==> src/rtl/prng_sample_packer.sv <==
// Purpose: packs PACK consecutive N-bit PRNG samples into one wide word,
// buffers packed words in a show-ahead FIFO with a valid/ready output, and
// runs a repetition-count health test that flags a stuck generator.
// Ports:
//   clk, reset            rising-edge clock, synchronous active-high reset
//   sample_in/valid       PRNG output word and its done strobe (no backpressure)
//   word_out/valid/ready  FIFO head (first sample in LSBs), non-empty, pop
//   fifo_count            words currently buffered
//   overflow              sticky: a packed word was dropped on a full FIFO
//   stuck_alarm           sticky: REP_LIMIT identical samples in a row
//   clear_alarms          clears both sticky alarms (a set in the same cycle wins)
module prng_sample_packer #(
    parameter int unsigned N         = 4,
    parameter int unsigned PACK      = 4,
    parameter int unsigned DEPTH     = 4,
    parameter int unsigned REP_LIMIT = 8
) (
    input  logic                         clk,
    input  logic                         reset,
    input  logic [N-1:0]                 sample_in,
    input  logic                         sample_valid,
    output logic [N*PACK-1:0]            word_out,
    output logic                         word_valid,
    input  logic                         word_ready,
    output logic [$clog2(DEPTH+1)-1:0]   fifo_count,
    output logic                         overflow,
    output logic                         stuck_alarm,
    input  logic                         clear_alarms
);

    localparam int unsigned W     = N * PACK;
    localparam int unsigned IDX_W = (PACK > 1) ? $clog2(PACK) : 1;
    localparam int unsigned PTR_W = $clog2(DEPTH);
    localparam int unsigned CNT_W = $clog2(DEPTH + 1);
    localparam int unsigned RUN_W = $clog2(REP_LIMIT + 1);

    logic [IDX_W-1:0] pack_idx;
    logic [W-1:0]     partial;
    logic [W-1:0]     mem [DEPTH];
    logic [PTR_W-1:0] wr_ptr;
    logic [PTR_W-1:0] rd_ptr;
    logic [N-1:0]     prev;
    logic             have_prev;
    logic [RUN_W-1:0] run;

    logic [W-1:0]     packed_c;
    logic [W-1:0]     head_c;
    logic [PTR_W-1:0] rd_next_c;
    logic [RUN_W-1:0] run_next_c;
    logic             last_c;
    logic             pop_c;
    logic             full_c;
    logic             wr_en_c;
    logic             drop_c;
    logic             trip_c;

    // Completed word: stored slots plus the sample arriving in the top slot.
    always_comb begin
        packed_c          = partial;
        packed_c[W-N +: N] = sample_in;
    end

    assign last_c    = sample_valid && (pack_idx == IDX_W'(PACK - 1));
    assign pop_c     = word_valid && word_ready;
    assign full_c    = (fifo_count == CNT_W'(DEPTH));
    assign wr_en_c   = last_c && (!full_c || pop_c);
    assign drop_c    = last_c && full_c && !pop_c;
    assign rd_next_c = rd_ptr + PTR_W'(1);

    // Run length saturates at REP_LIMIT so the alarm condition stays true.
    always_comb begin
        run_next_c = RUN_W'(1);
        if (have_prev && (sample_in == prev)) begin
            run_next_c = (run == RUN_W'(REP_LIMIT)) ? run : run + RUN_W'(1);
        end
    end

    assign trip_c = sample_valid && (run_next_c == RUN_W'(REP_LIMIT));

    // Next show-ahead head; holds the last value once the FIFO drains.
    always_comb begin
        head_c = word_out;
        if (pop_c) begin
            if (fifo_count == CNT_W'(1)) begin
                if (wr_en_c) begin
                    head_c = packed_c;
                end
            end else begin
                head_c = mem[rd_next_c];
            end
        end else if (wr_en_c && (fifo_count == '0)) begin
            head_c = packed_c;
        end
    end

    // Packing and repetition-test state.
    always_ff @(posedge clk) begin
        if (reset) begin
            pack_idx  <= '0;
            partial   <= '0;
            prev      <= '0;
            have_prev <= 1'b0;
            run       <= '0;
        end else if (sample_valid) begin
            for (int unsigned k = 0; k < PACK; k++) begin
                if (pack_idx == IDX_W'(k)) begin
                    partial[k*N +: N] <= sample_in;
                end
            end
            pack_idx  <= last_c ? '0 : pack_idx + IDX_W'(1);
            prev      <= sample_in;
            have_prev <= 1'b1;
            run       <= run_next_c;
        end
    end

    // FIFO storage; contents are meaningless after reset, so no reset here.
    always_ff @(posedge clk) begin
        if (!reset && wr_en_c) begin
            mem[wr_ptr] <= packed_c;
        end
    end

    // FIFO pointers, count and registered head.
    always_ff @(posedge clk) begin
        if (reset) begin
            wr_ptr     <= '0;
            rd_ptr     <= '0;
            fifo_count <= '0;
            word_valid <= 1'b0;
            word_out   <= '0;
        end else begin
            if (wr_en_c) begin
                wr_ptr <= wr_ptr + PTR_W'(1);
            end
            if (pop_c) begin
                rd_ptr <= rd_next_c;
            end
            if (wr_en_c && !pop_c) begin
                fifo_count <= fifo_count + CNT_W'(1);
                word_valid <= 1'b1;
            end else if (!wr_en_c && pop_c) begin
                fifo_count <= fifo_count - CNT_W'(1);
                word_valid <= (fifo_count != CNT_W'(1));
            end
            word_out <= head_c;
        end
    end

    // Sticky alarms; a set condition beats a simultaneous clear.
    always_ff @(posedge clk) begin
        if (reset) begin
            overflow    <= 1'b0;
            stuck_alarm <= 1'b0;
        end else begin
            if (drop_c) begin
                overflow <= 1'b1;
            end else if (clear_alarms) begin
                overflow <= 1'b0;
            end
            if (trip_c) begin
                stuck_alarm <= 1'b1;
            end else if (clear_alarms) begin
                stuck_alarm <= 1'b0;
            end
        end
    end

endmodule

==> config.mk <==
export PLATFORM = ihp-sg13g2
export DESIGN_NAME = prng_sample_packer
export DESIGN_NICKNAME = d
export VERILOG_FILES = /design/src/rtl/prng_sample_packer.sv
export SDC_FILE = /design/constraint.sdc
export NUM_CORES = 1
export LEC_CHECK = 0
export ABC_AREA = 0
export BUFFER_PORTS_ARGS = -buffer_cell sg13g2_buf_2
export CELL_PAD_IN_SITES_DETAIL_PLACEMENT = 1
export CELL_PAD_IN_SITES_GLOBAL_PLACEMENT = 2
export CORE_MARGIN = 35
export CORE_UTILIZATION = 41
export CTS_BUF_LIST = sg13g2_buf_8
export CTS_CLUSTER_DIAMETER = 150
export DETAILED_ROUTE_END_ITERATION = 10
export PLACE_DENSITY = 0.76
export SYNTH_ARGS = -nofsm -noshare
export SYNTH_HDL_FRONTEND = slang
export SYNTH_SLANG_ARGS = --single-unit
export TNS_END_PERCENT = 1
==> constraint.sdc <==
create_clock -name clk -period 1.05 [get_ports clk]
set_input_delay 0.0525 -clock clk [delete_from_list [all_inputs] [get_ports clk]]
set_output_delay 0.0525 -clock clk [all_outputs]
set_load 0.02 [all_outputs]
==> impl_metrics.csv, run 1 <==
group,metric,value,unit
run_status,status,"finished, violations left",
run_status,violations,"fanout limit, setup timing",
sta,rsz0062_at_grt,"true",
floorplan,die_w,226,um
worst_hold_path,hold_depth,3,
critical_path,startpoint_type,"flip-flop",
layout,area_growth,29.7,%
route,route.metal3.wl,8270,um
cts,clk_pin_slew,0.02,ns
yosys,yosysSeqAreaShare,0.553,
placement,io_buffers,30,
sta,hold_violations,0,
power_and_ir_drop,clkPwrFrac,0.439,
power_and_ir_drop,ir_worst_vdd,0.00893,V
global_route,overflow,0,
power_and_ir_drop,switching_share,0.163,
route,route.metal4.wl,42,um
sta,drv_fanout,1,
sta,worst_pin_slew,0.204,ns
layout,nets,697,
critical_path,cp_max_fo,8,
yosys,synth.area.top_cells,"dfrbpq_1, mux2_1, mux4_1",
power_and_ir_drop,p_seq_frac,0.526,
job,cap_violations,0,
route,routed_wl,19100,um
sta,setup_viol,53,
yosys,synth_commonest_cells,"dfrbpq_1, mux2_1, nor2_1",
layout,fin_area,13000,sq um
sta,fin_crit,1.13,ns
critical_path,cp.depth,7,
sta,max_freq,884,MHz
yosys,synth_area_leader_cell,"dfrbpq_1",
sta,fin_tns_setup,-1.27,ns
cts,root_buffer,"buf_8",
cts,cts_tree,"built",
route,via_count,3761,
power_and_ir_drop,power.switching,1.87,mW
cts,clock_path_buffers,3,
yosys,postSynthCellCount,438,
power_and_ir_drop,powerDensity,884,nW/um^2
route,ant_nets,0,
power_and_ir_drop,power.static_leakage,692,nW
power_and_ir_drop,pwr-share-comb,0.035,
global_route,antenna_found_initial,0,
yosys,synth_seq_cells,113,
critical_path,critical-path-top-delay-family,"simple AND/OR/NAND/NOR gates",
route,drc_errors,0,
sta,whs,0.0294,ns
floorplan,nWellTaps,0,
placement,dp_hpwl,13900,um
critical_path,cpMaxStageDelayCell,"dfrbpq_2",
critical_path,cp.required,1.21,ns
cts,clock_sinks,113,
floorplan,io_pins,31,
worst_hold_path,hold_path.class,"in2reg",
floorplan,initial_utilization,0.424,
placement,dpl-instance-area,11500,sq um
critical_path,end_kind,"flip-flop",
yosys,yosys_warnings,1,
critical_path,crit_buf_inv,2,
route,wl_per_cell,27.2,um
route,drt_iter0_markers,157,
floorplan,fp-row-count,40,
yosys,syn_area,10000,sq um
sta,final_max_slew_viol_count,0,
critical_path,r2r_cells,7,
route,drt_first_pass_iters,6,
global_route,grt_pass1_wl,29800,um
critical_path,max_stage_delay,0.19,ns
critical_path,crit_type,"reg2reg",
sta,slew_headroom,0.919,
cts,clk_latency,0.30,ns
sta,final.setup_skew,0.00784,ns
yosys,synth_top_flop_cell,"dfrbpq_1",
yosys,synth_most_common_cell,"dfrbpq_1",
critical_path,cp_data_arrival_time,1.29,ns
power_and_ir_drop,p_int,9.60,mW
yosys,netlist.area_leader.share,0.553,
global_route,grt_pass1_vias,4280,
yosys,syn-mean-instance-area,22.8,sq um
cts,numCtsBuffers,49,
global_route,grt_usage,0.0507,
yosys,synth_cell_types,34,
sta,fin_ws,-0.0809,ns
power_and_ir_drop,total_power,11.5,mW
sta,finalCritPeriodShare,1.08,
layout,num_antenna_cells,0,
critical_path,crit_chain,"nand3_1, nor4_2, or3_1, buf_8, buf_16, nor2_1, nor3_1",
route,metal2_length,10800,um
placement,place.gp.congestion,0.481,
layout,layout-drive-gt1-share,0.243,
global_route,grt_max_degree,17,
floorplan,die_y,226,um
route,vias_per_cell,5.37,
floorplan,design.die.area,51200,sq um
floorplan,core_area,23600,sq um
cts,htreeDepth,5,
[power groups by stage]
stage / clock network [mW] / logic [mW] / registers [mW]
after floorplan: 0 / 0.252 / 6.07
after global placement: 0 / 0.365 / 6.08
after detailed placement: 0 / 0.370 / 6.08
after CTS: 5.09 / 0.384 / 6.04
after global routing: 5.34 / 0.443 / 6.05
final: 5.04 / 0.396 / 6.04
[cells in the final DEF, fill, tap and decap left out, drive strengths merged, types with 3 or more instances in the layout]
cell and count:
dfrbpq 113, nor2b 7, tiehi 113, or4 3
mux4 16, nor2 49, nor4 3, nand2 25
o21ai 11, nand4 4, a21oi 19, xor2 5
nor3 20, buf 171, nand2b 12, nand3 6
inv 22, xnor2 4, mux2 85
[stage by stage]
step / setup slack [ns] / instances / util
5_1_grt: -0.205 / 701 / 0.550
4_1_cts: -0.0878 / 697 / 0.545
6_report: -0.0809 / 701 / 0.550
3_5_place_dp: -0.0814 / 623 / 0.486
2_1_floorplan: -0.0967 / 550 / -
3_3_place_gp: -0.0156 / 623 / 0.486
[worst reg2reg max path: cells and delay by family, from the launching register on]
family        cells  stage delay, ns
buf+inv           2            0.18
simple gates      5            0.62
flops             1            0.19
[sequential cells by signal, indices dropped and copies added, names as in the netlist, 2 cells and up]
| register | cells |
|---|---|
| mem | 64 |
| word_out | 16 |
| partial | 12 |
| prev | 4 |
| run | 4 |
| fifo_count | 3 |
| pack_idx | 2 |
| rd_ptr | 2 |
| wr_ptr | 2 |
[timing repair]
| action | 4_1_cts | 5_1_grt |
|---|---|---|
| setup buffers | 9 | 4 |
| pin swaps | 4 | 8 |
| hold endpoints to repair | 3 | 0 |
| hold buffers | 2 | 0 |
| endpoints found under the setup margin | 78 | 88 |
| gates resized for setup | 22 | 15 |
[cell type report]
cell class,count,area (sq um)
repair buffers,124,1420
clock inverters,15,81.6
tie cells,113,820
fillers,1468,10600
inverters,7,38.1
flip-flops and latches,113,5540
clock buffers,49,1160
multi-input cells,280,3920
[final timing paths]
check                           startpoint                         to  slack, ns
setup / recovery  pack_idx[1]$_SDFFE_PP0P_  word_out[13]$_SDFFE_PP0P_      -0.08
hold / removal                       reset    word_valid$_SDFFE_PP0P_       0.03
setup reg to reg  pack_idx[1]$_SDFFE_PP0P_  word_out[13]$_SDFFE_PP0P_      -0.08
hold reg to reg     have_prev$_SDFFE_PP0P_     have_prev$_SDFFE_PP0P_       0.30
[logic make-up (layout without fill, tap and decap cells)]
logic type                count (synthesis)  after routing  share of synthesized area
xor gates and xnor gates                  9              9                     0.0131
buffers and inverters                    44            195                     0.0620
muxes                                   101            101                      0.218
DFF                                     113            113                      0.553
and+or+nand+nor                         137            137                      0.122
AOI/OAI and AO/OA                        33             33                     0.0308
other                                     1            113                   0.000725
[metal layers]
metal	track usage	vias to the layer above	share of wire
Metal2	0.124	1698	0.56
Metal4	0	0	0.0022
Metal5	0	-	0
Metal1	-	2049	-
Metal3	0.0829	14	0.43
(Power assumes the default switching activity.)
==> inputs of run 2 (changes only) <==
PLACE_DENSITY = default   (was 0.76)
PLACE_DENSITY_LB_ADDON = 0.1   (was default)
==> impl_metrics.csv, run 2 (synthesized netlist as in run 1, its figures left out) <==
group,metric,value,unit
power_and_ir_drop,power.static_leakage,699,nW
floorplan,initial_utilization,0.424,
power_and_ir_drop,clkPwrFrac,0.440,
layout,largest-register,"mem",
power_and_ir_drop,switching_share,0.162,
floorplan,die_y,226,um
sta,worst_pin_slew,0.209,ns
floorplan,core_area,23600,sq um
run_status,violations,"fanout limit, setup timing",
route,via_count,3789,
power_and_ir_drop,p_seq_frac,0.527,
route,drc_errors,0,
global_route,antenna_found_initial,0,
critical_path,regToRegStartpoint,"pack_idx[0]$_SDFFE_PP0P_",
floorplan,design.die.area,51200,sq um
layout,mostFrequentLayoutCells,"tiehi, dfrbpq_1, mux2_1, buf_8, nor2_1",
layout,final_cell_count_no_fill,694,
floorplan,nWellTaps,0,
layout,mostFrequentLayoutCell,"tiehi",
worst_hold_path,hold_depth,3,
power_and_ir_drop,p_int,9.59,mW
placement,dp_hpwl,13400,um
route,routed_wl,18700,um
sta,fin_crit,1.18,ns
cts,clk_pin_slew,0.02,ns
critical_path,r2r_setup_slack,-0.13,ns
sta,slew_headroom,0.917,
layout,reg_top3,"mem (64), word_out (16), partial (12)",
layout,multi_input_area,3850,sq um
global_route,overflow,0,
route,vias_per_cell,5.46,
sta,final.setup_skew,0.00594,ns
critical_path,r2r_cells,7,
layout,nets,690,
cts,clock_sinks,113,
cts,htreeDepth,5,
sta,setup_viol,70,
cts,numCtsBuffers,49,
sta,final_max_slew_viol_count,0,
job,cap_violations,0,
critical_path,r2r_end,"mem[3][11]$_DFFE_PP_",
layout,num_antenna_cells,0,
power_and_ir_drop,pwr-share-comb,0.032,
sta,hold_violations,0,
critical_path,endpoint,"mem[3][11]$_DFFE_PP_",
critical_path,cp_data_arrival_time,1.36,ns
cts,root_buffer,"buf_8",
layout,layout-drive-gt1-share,0.219,
global_route,grt_pass1_vias,4238,
route,wl_per_cell,26.9,um
floorplan,io_pins,31,
layout,fill_cells,1481,
global_route,grt_max_degree,17,
cts,clock_path_buffers,3,
critical_path,cp_max_fo,8,
critical_path,startpoint_type,"flip-flop",
critical_path,crit_type,"reg2reg",
placement,placed_cells,617,
global_route,grt_pass1_wl,28900,um
layout,area_growth,28.3,%
critical_path,cp.required,1.23,ns
placement,dp_slack,-0.156,ns
route,drt_iter0_markers,114,
power_and_ir_drop,ir_worst_vdd,0.0127,V
route,drt_first_pass_iters,4,
critical_path,cp-startpoint,"pack_idx[0]$_SDFFE_PP0P_",
cts,clk_latency,0.31,ns
run_status,status,"finished, violations left",
sta,drv_fanout,1,
power_and_ir_drop,powerDensity,892,nW/um^2
cts,cts_tree,"built",
sta,max_freq,848,MHz
critical_path,end_kind,"flip-flop",
sta,finalCritPeriodShare,1.12,
global_route,grt_usage,0.0496,
route,ant_nets,0,
layout,regArea,5550,sq um
placement,place.gp.congestion,0.488,
worst_hold_path,hold_path.class,"in2reg",
layout,largest_reg_flops,64,
power_and_ir_drop,power.switching,1.86,mW
floorplan,fp-row-count,40,
floorplan,die_w,226,um
sta,fin_ws,-0.129,ns
placement,io_buffers,30,
sta,rsz0062_at_grt,"true",
==> run 2: routing by layer <==
metal,routed length [um],global-route usage
Metal3,7980,0.0770
Metal4,227,0
Metal2,10500,0.126
Metal5,3,0
==> run 2: timing repair <==
item,4_1_cts,5_1_grt
setup buffers,6,3
hold endpoints to repair,8,0
hold buffers,4,0
endpoints found under the setup margin,79,87
pin swaps,6,6
resized for setup,9,11
==> run 2: power by group through the flow <==
stage               clock network (mW)  registers, mW  logic, mW
floorplan                            0           6.07      0.252
global placement                     0           6.08      0.348
detailed placement                   0           6.08      0.350
CTS                               5.11           6.04      0.366
global route                      5.34           6.05      0.415
finish                            5.04           6.04      0.371
==> run 2: how the worst min path moves through the flow <==
stage	start	endpoint	slack, ns
after floorplan	clear_alarms	stuck_alarm$_SDFFE_PP0P_	0.19
after global routing	reset	overflow$_SDFFE_PP0P_	0.08
after CTS	reset	overflow$_SDFFE_PP0P_	0.07
final	reset	overflow$_SDFFE_PP0P_	0.09
after global placement	sample_in[1]	prev[1]$_SDFFE_PP0P_	0.25
after detailed placement	sample_in[1]	prev[1]$_SDFFE_PP0P_	0.26
==> run 2: area by class of cell <==
class                           count  share of cell area
Sequential cell                   113               0.432
Clock inverter                     15             0.00636
Inverter                            7             0.00297
Tie cell                          113              0.0639
Clock buffer                       49              0.0900
Multi-Input combinational cell    280               0.300
Timing Repair Buffer              117               0.105
==> run 2: metrics by stage <==
step	util	power, mW	hold slack [ns]	TNS, ns	cell area, sq um
after floorplan	-	6.32	0.188	-5.37	10900
after global placement	0.482	6.43	0.249	-5.11	11400
after detailed placement	0.482	6.43	0.260	-6.87	11400
after CTS	0.541	11.5	0.0691	-4.38	12800
after global routing	0.544	11.8	0.0812	-9.87	12800
final	0.544	11.5	0.0880	-4.15	12800
==> run 2: critical path: stages (launching register included) <==
cell,delay [ns]
dfrbpq_2,0.19
and3_1,0.14
nand2_2,0.08
buf_2,0.10
nor4_2,0.17
buf_8,0.14
buf_16,0.08
mux2_1,0.15
==> inputs of run 3 (changes only) <==
SETUP_SLACK_MARGIN = 0.3   (was default)
==> impl_metrics.csv, run 3 (synthesized netlist as in run 1, its figures left out) <==
group,metric,value,unit
floorplan,die_w,226,um
power_and_ir_drop,powerDensity,881,nW/um^2
floorplan,initial_utilization,0.424,
route,routed_wl,18700,um
sta,finalCritPeriodShare,1.07,
global_route,grt_pass1_vias,4229,
route,drt_iter0_markers,123,
route,via_count,3778,
cts,root_buffer,"buf_8",
layout,final_cell_count_no_fill,696,
power_and_ir_drop,p_seq_frac,0.526,
floorplan,io_pins,31,
layout,nets,692,
sta,setup_viol,63,
layout,layout-drive-gt1-share,0.239,
power_and_ir_drop,p_int,9.61,mW
sta,hold_violations,0,
route,drt_first_pass_iters,4,
floorplan,nWellTaps,0,
cts,clk_latency,0.31,ns
worst_hold_path,hold_path.class,"in2reg",
layout,reg_top3,"mem (64), word_out (16), partial (12)",
critical_path,startpoint_type,"flip-flop",
cts,htreeDepth,5,
critical_path,crit_type,"reg2reg",
critical_path,cp_data_arrival_time,1.31,ns
power_and_ir_drop,clkPwrFrac,0.439,
cts,clock_sinks,113,
cts,clk_pin_slew,0.02,ns
power_and_ir_drop,power.static_leakage,695,nW
global_route,grt_max_degree,17,
placement,dp_hpwl,13400,um
power_and_ir_drop,ir_worst_vdd,0.0127,V
critical_path,end_kind,"flip-flop",
global_route,grt_usage,0.0498,
power_and_ir_drop,power.switching,1.86,mW
run_status,status,"finished, violations left",
placement,place.gp.congestion,0.488,
power_and_ir_drop,switching_share,0.163,
sta,fin_ws,-0.0774,ns
layout,area_growth,30.1,%
route,vias_per_cell,5.43,
global_route,grt_pass1_wl,29100,um
sta,final_max_slew_viol_count,0,
route,ant_nets,0,
sta,rsz0062_at_grt,"true",
job,cap_violations,0,
run_status,violations,"fanout limit, setup timing",
layout,largest-register,"mem",
placement,io_buffers,30,
sta,worst_pin_slew,0.208,ns
floorplan,design.die.area,51200,sq um
floorplan,die_y,226,um
floorplan,core_area,23600,sq um
cts,numCtsBuffers,49,
sta,whs,0.0803,ns
sta,fin_crit,1.13,ns
power_and_ir_drop,pwr-share-comb,0.034,
critical_path,cp_max_fo,8,
global_route,antenna_found_initial,0,
layout,mostFrequentLayoutCell,"tiehi",
sta,drv_fanout,1,
layout,largest_reg_flops,64,
sta,slew_headroom,0.917,
layout,num_antenna_cells,0,
layout,mostFrequentLayoutCells,"tiehi, dfrbpq_1, buf_8, mux2_1, buf_2",
cts,clock_path_buffers,3,
cts,cts_tree,"built",
floorplan,fp-row-count,40,
sta,max_freq,887,MHz
sta,final.setup_skew,0.00683,ns
placement,placed_cells,617,
global_route,overflow,0,
critical_path,cp.required,1.23,ns
route,drc_errors,0,
route,wl_per_cell,26.9,um
-- run 3: cell types whose count changed in the layout (fill, tap and decap cells not counted), moves of 2 or more --
cell    before  now
nor3_1      19   17
nor3_2       1    3
buf_8       66   73
buf_1       46   41
nor2_2       2    4
nor2_1      47   45
buf_4        3    1
-- run 3: path summary, 6_finish.rpt --
path | endpoint | slack, ns | from | cells after the start
max | mem[2][3]$_DFFE_PP_ | -0.08 | pack_idx[0]$_SDFFE_PP0P_ | 5
min | overflow$_SDFFE_PP0P_ | 0.08 | reset | 3
max reg2reg | mem[2][3]$_DFFE_PP_ | -0.08 | pack_idx[0]$_SDFFE_PP0P_ | 5
min reg2reg | have_prev$_SDFFE_PP0P_ | 0.30 | have_prev$_SDFFE_PP0P_ | 2
-- run 3: timing repair --
action	CTS	global route
hold buffers	4	0
gates resized for setup	27	21
endpoints found under the hold margin	8	0
setup buffers	6	5
setup endpoints to repair	111	110
pin swaps	16	20
-- run 3: power by group through the flow --
| stage | clock (mW) | combinational, mW | sequential, mW |
|---|---|---|---|
| floorplan | 0 | 0.252 | 6.07 |
| global placement | 0 | 0.348 | 6.08 |
| detailed placement | 0 | 0.350 | 6.08 |
| CTS | 5.11 | 0.375 | 6.04 |
| global route | 5.34 | 0.436 | 6.05 |
| finish | 5.04 | 0.391 | 6.04 |
-- run 3: area by class of cell --
cell class	count	area, sq um
repair buffers	119	1500
tie cells	113	820
multi-input cells	280	3880
clock inverters	15	81.6
inverters	7	39.9
fillers	1453	10600
clock buffers	49	1160
flip-flops and latches	113	5550
-- run 3: critical path, cell delays in order (launching register included) --
cell,delay (ns)
dfrbpq_2,0.19
and3_1,0.14
nand2_2,0.08
or4_2,0.31
buf_8,0.14
mux2_2,0.14
-- run 3: per-layer routing --
layer   up-vias  share of wire  wire, um  track usage
Metal1     2044              -         -            -
Metal2     1712           0.57     10700        0.127
Metal3       20           0.43      7970       0.0773
Metal4        2         0.0041        76            0
Metal5        -        0.00016         3            0
-- run 3: through the flow --
step / power (mW) / setup WS [ns] / util / cell area (sq um) / setup TNS, ns
2_1_floorplan: 6.32 / -0.0967 / - / 10900 / -5.37
3_3_place_gp: 6.43 / -0.130 / 0.482 / 11400 / -5.11
3_5_place_dp: 6.43 / -0.156 / 0.482 / 11400 / -6.87
4_1_cts: 11.5 / -0.0961 / 0.545 / 12900 / -4.38
5_1_grt: 11.8 / -0.137 / 0.552 / 13000 / -8.34
6_report: 11.5 / -0.0774 / 0.552 / 13000 / -3.19
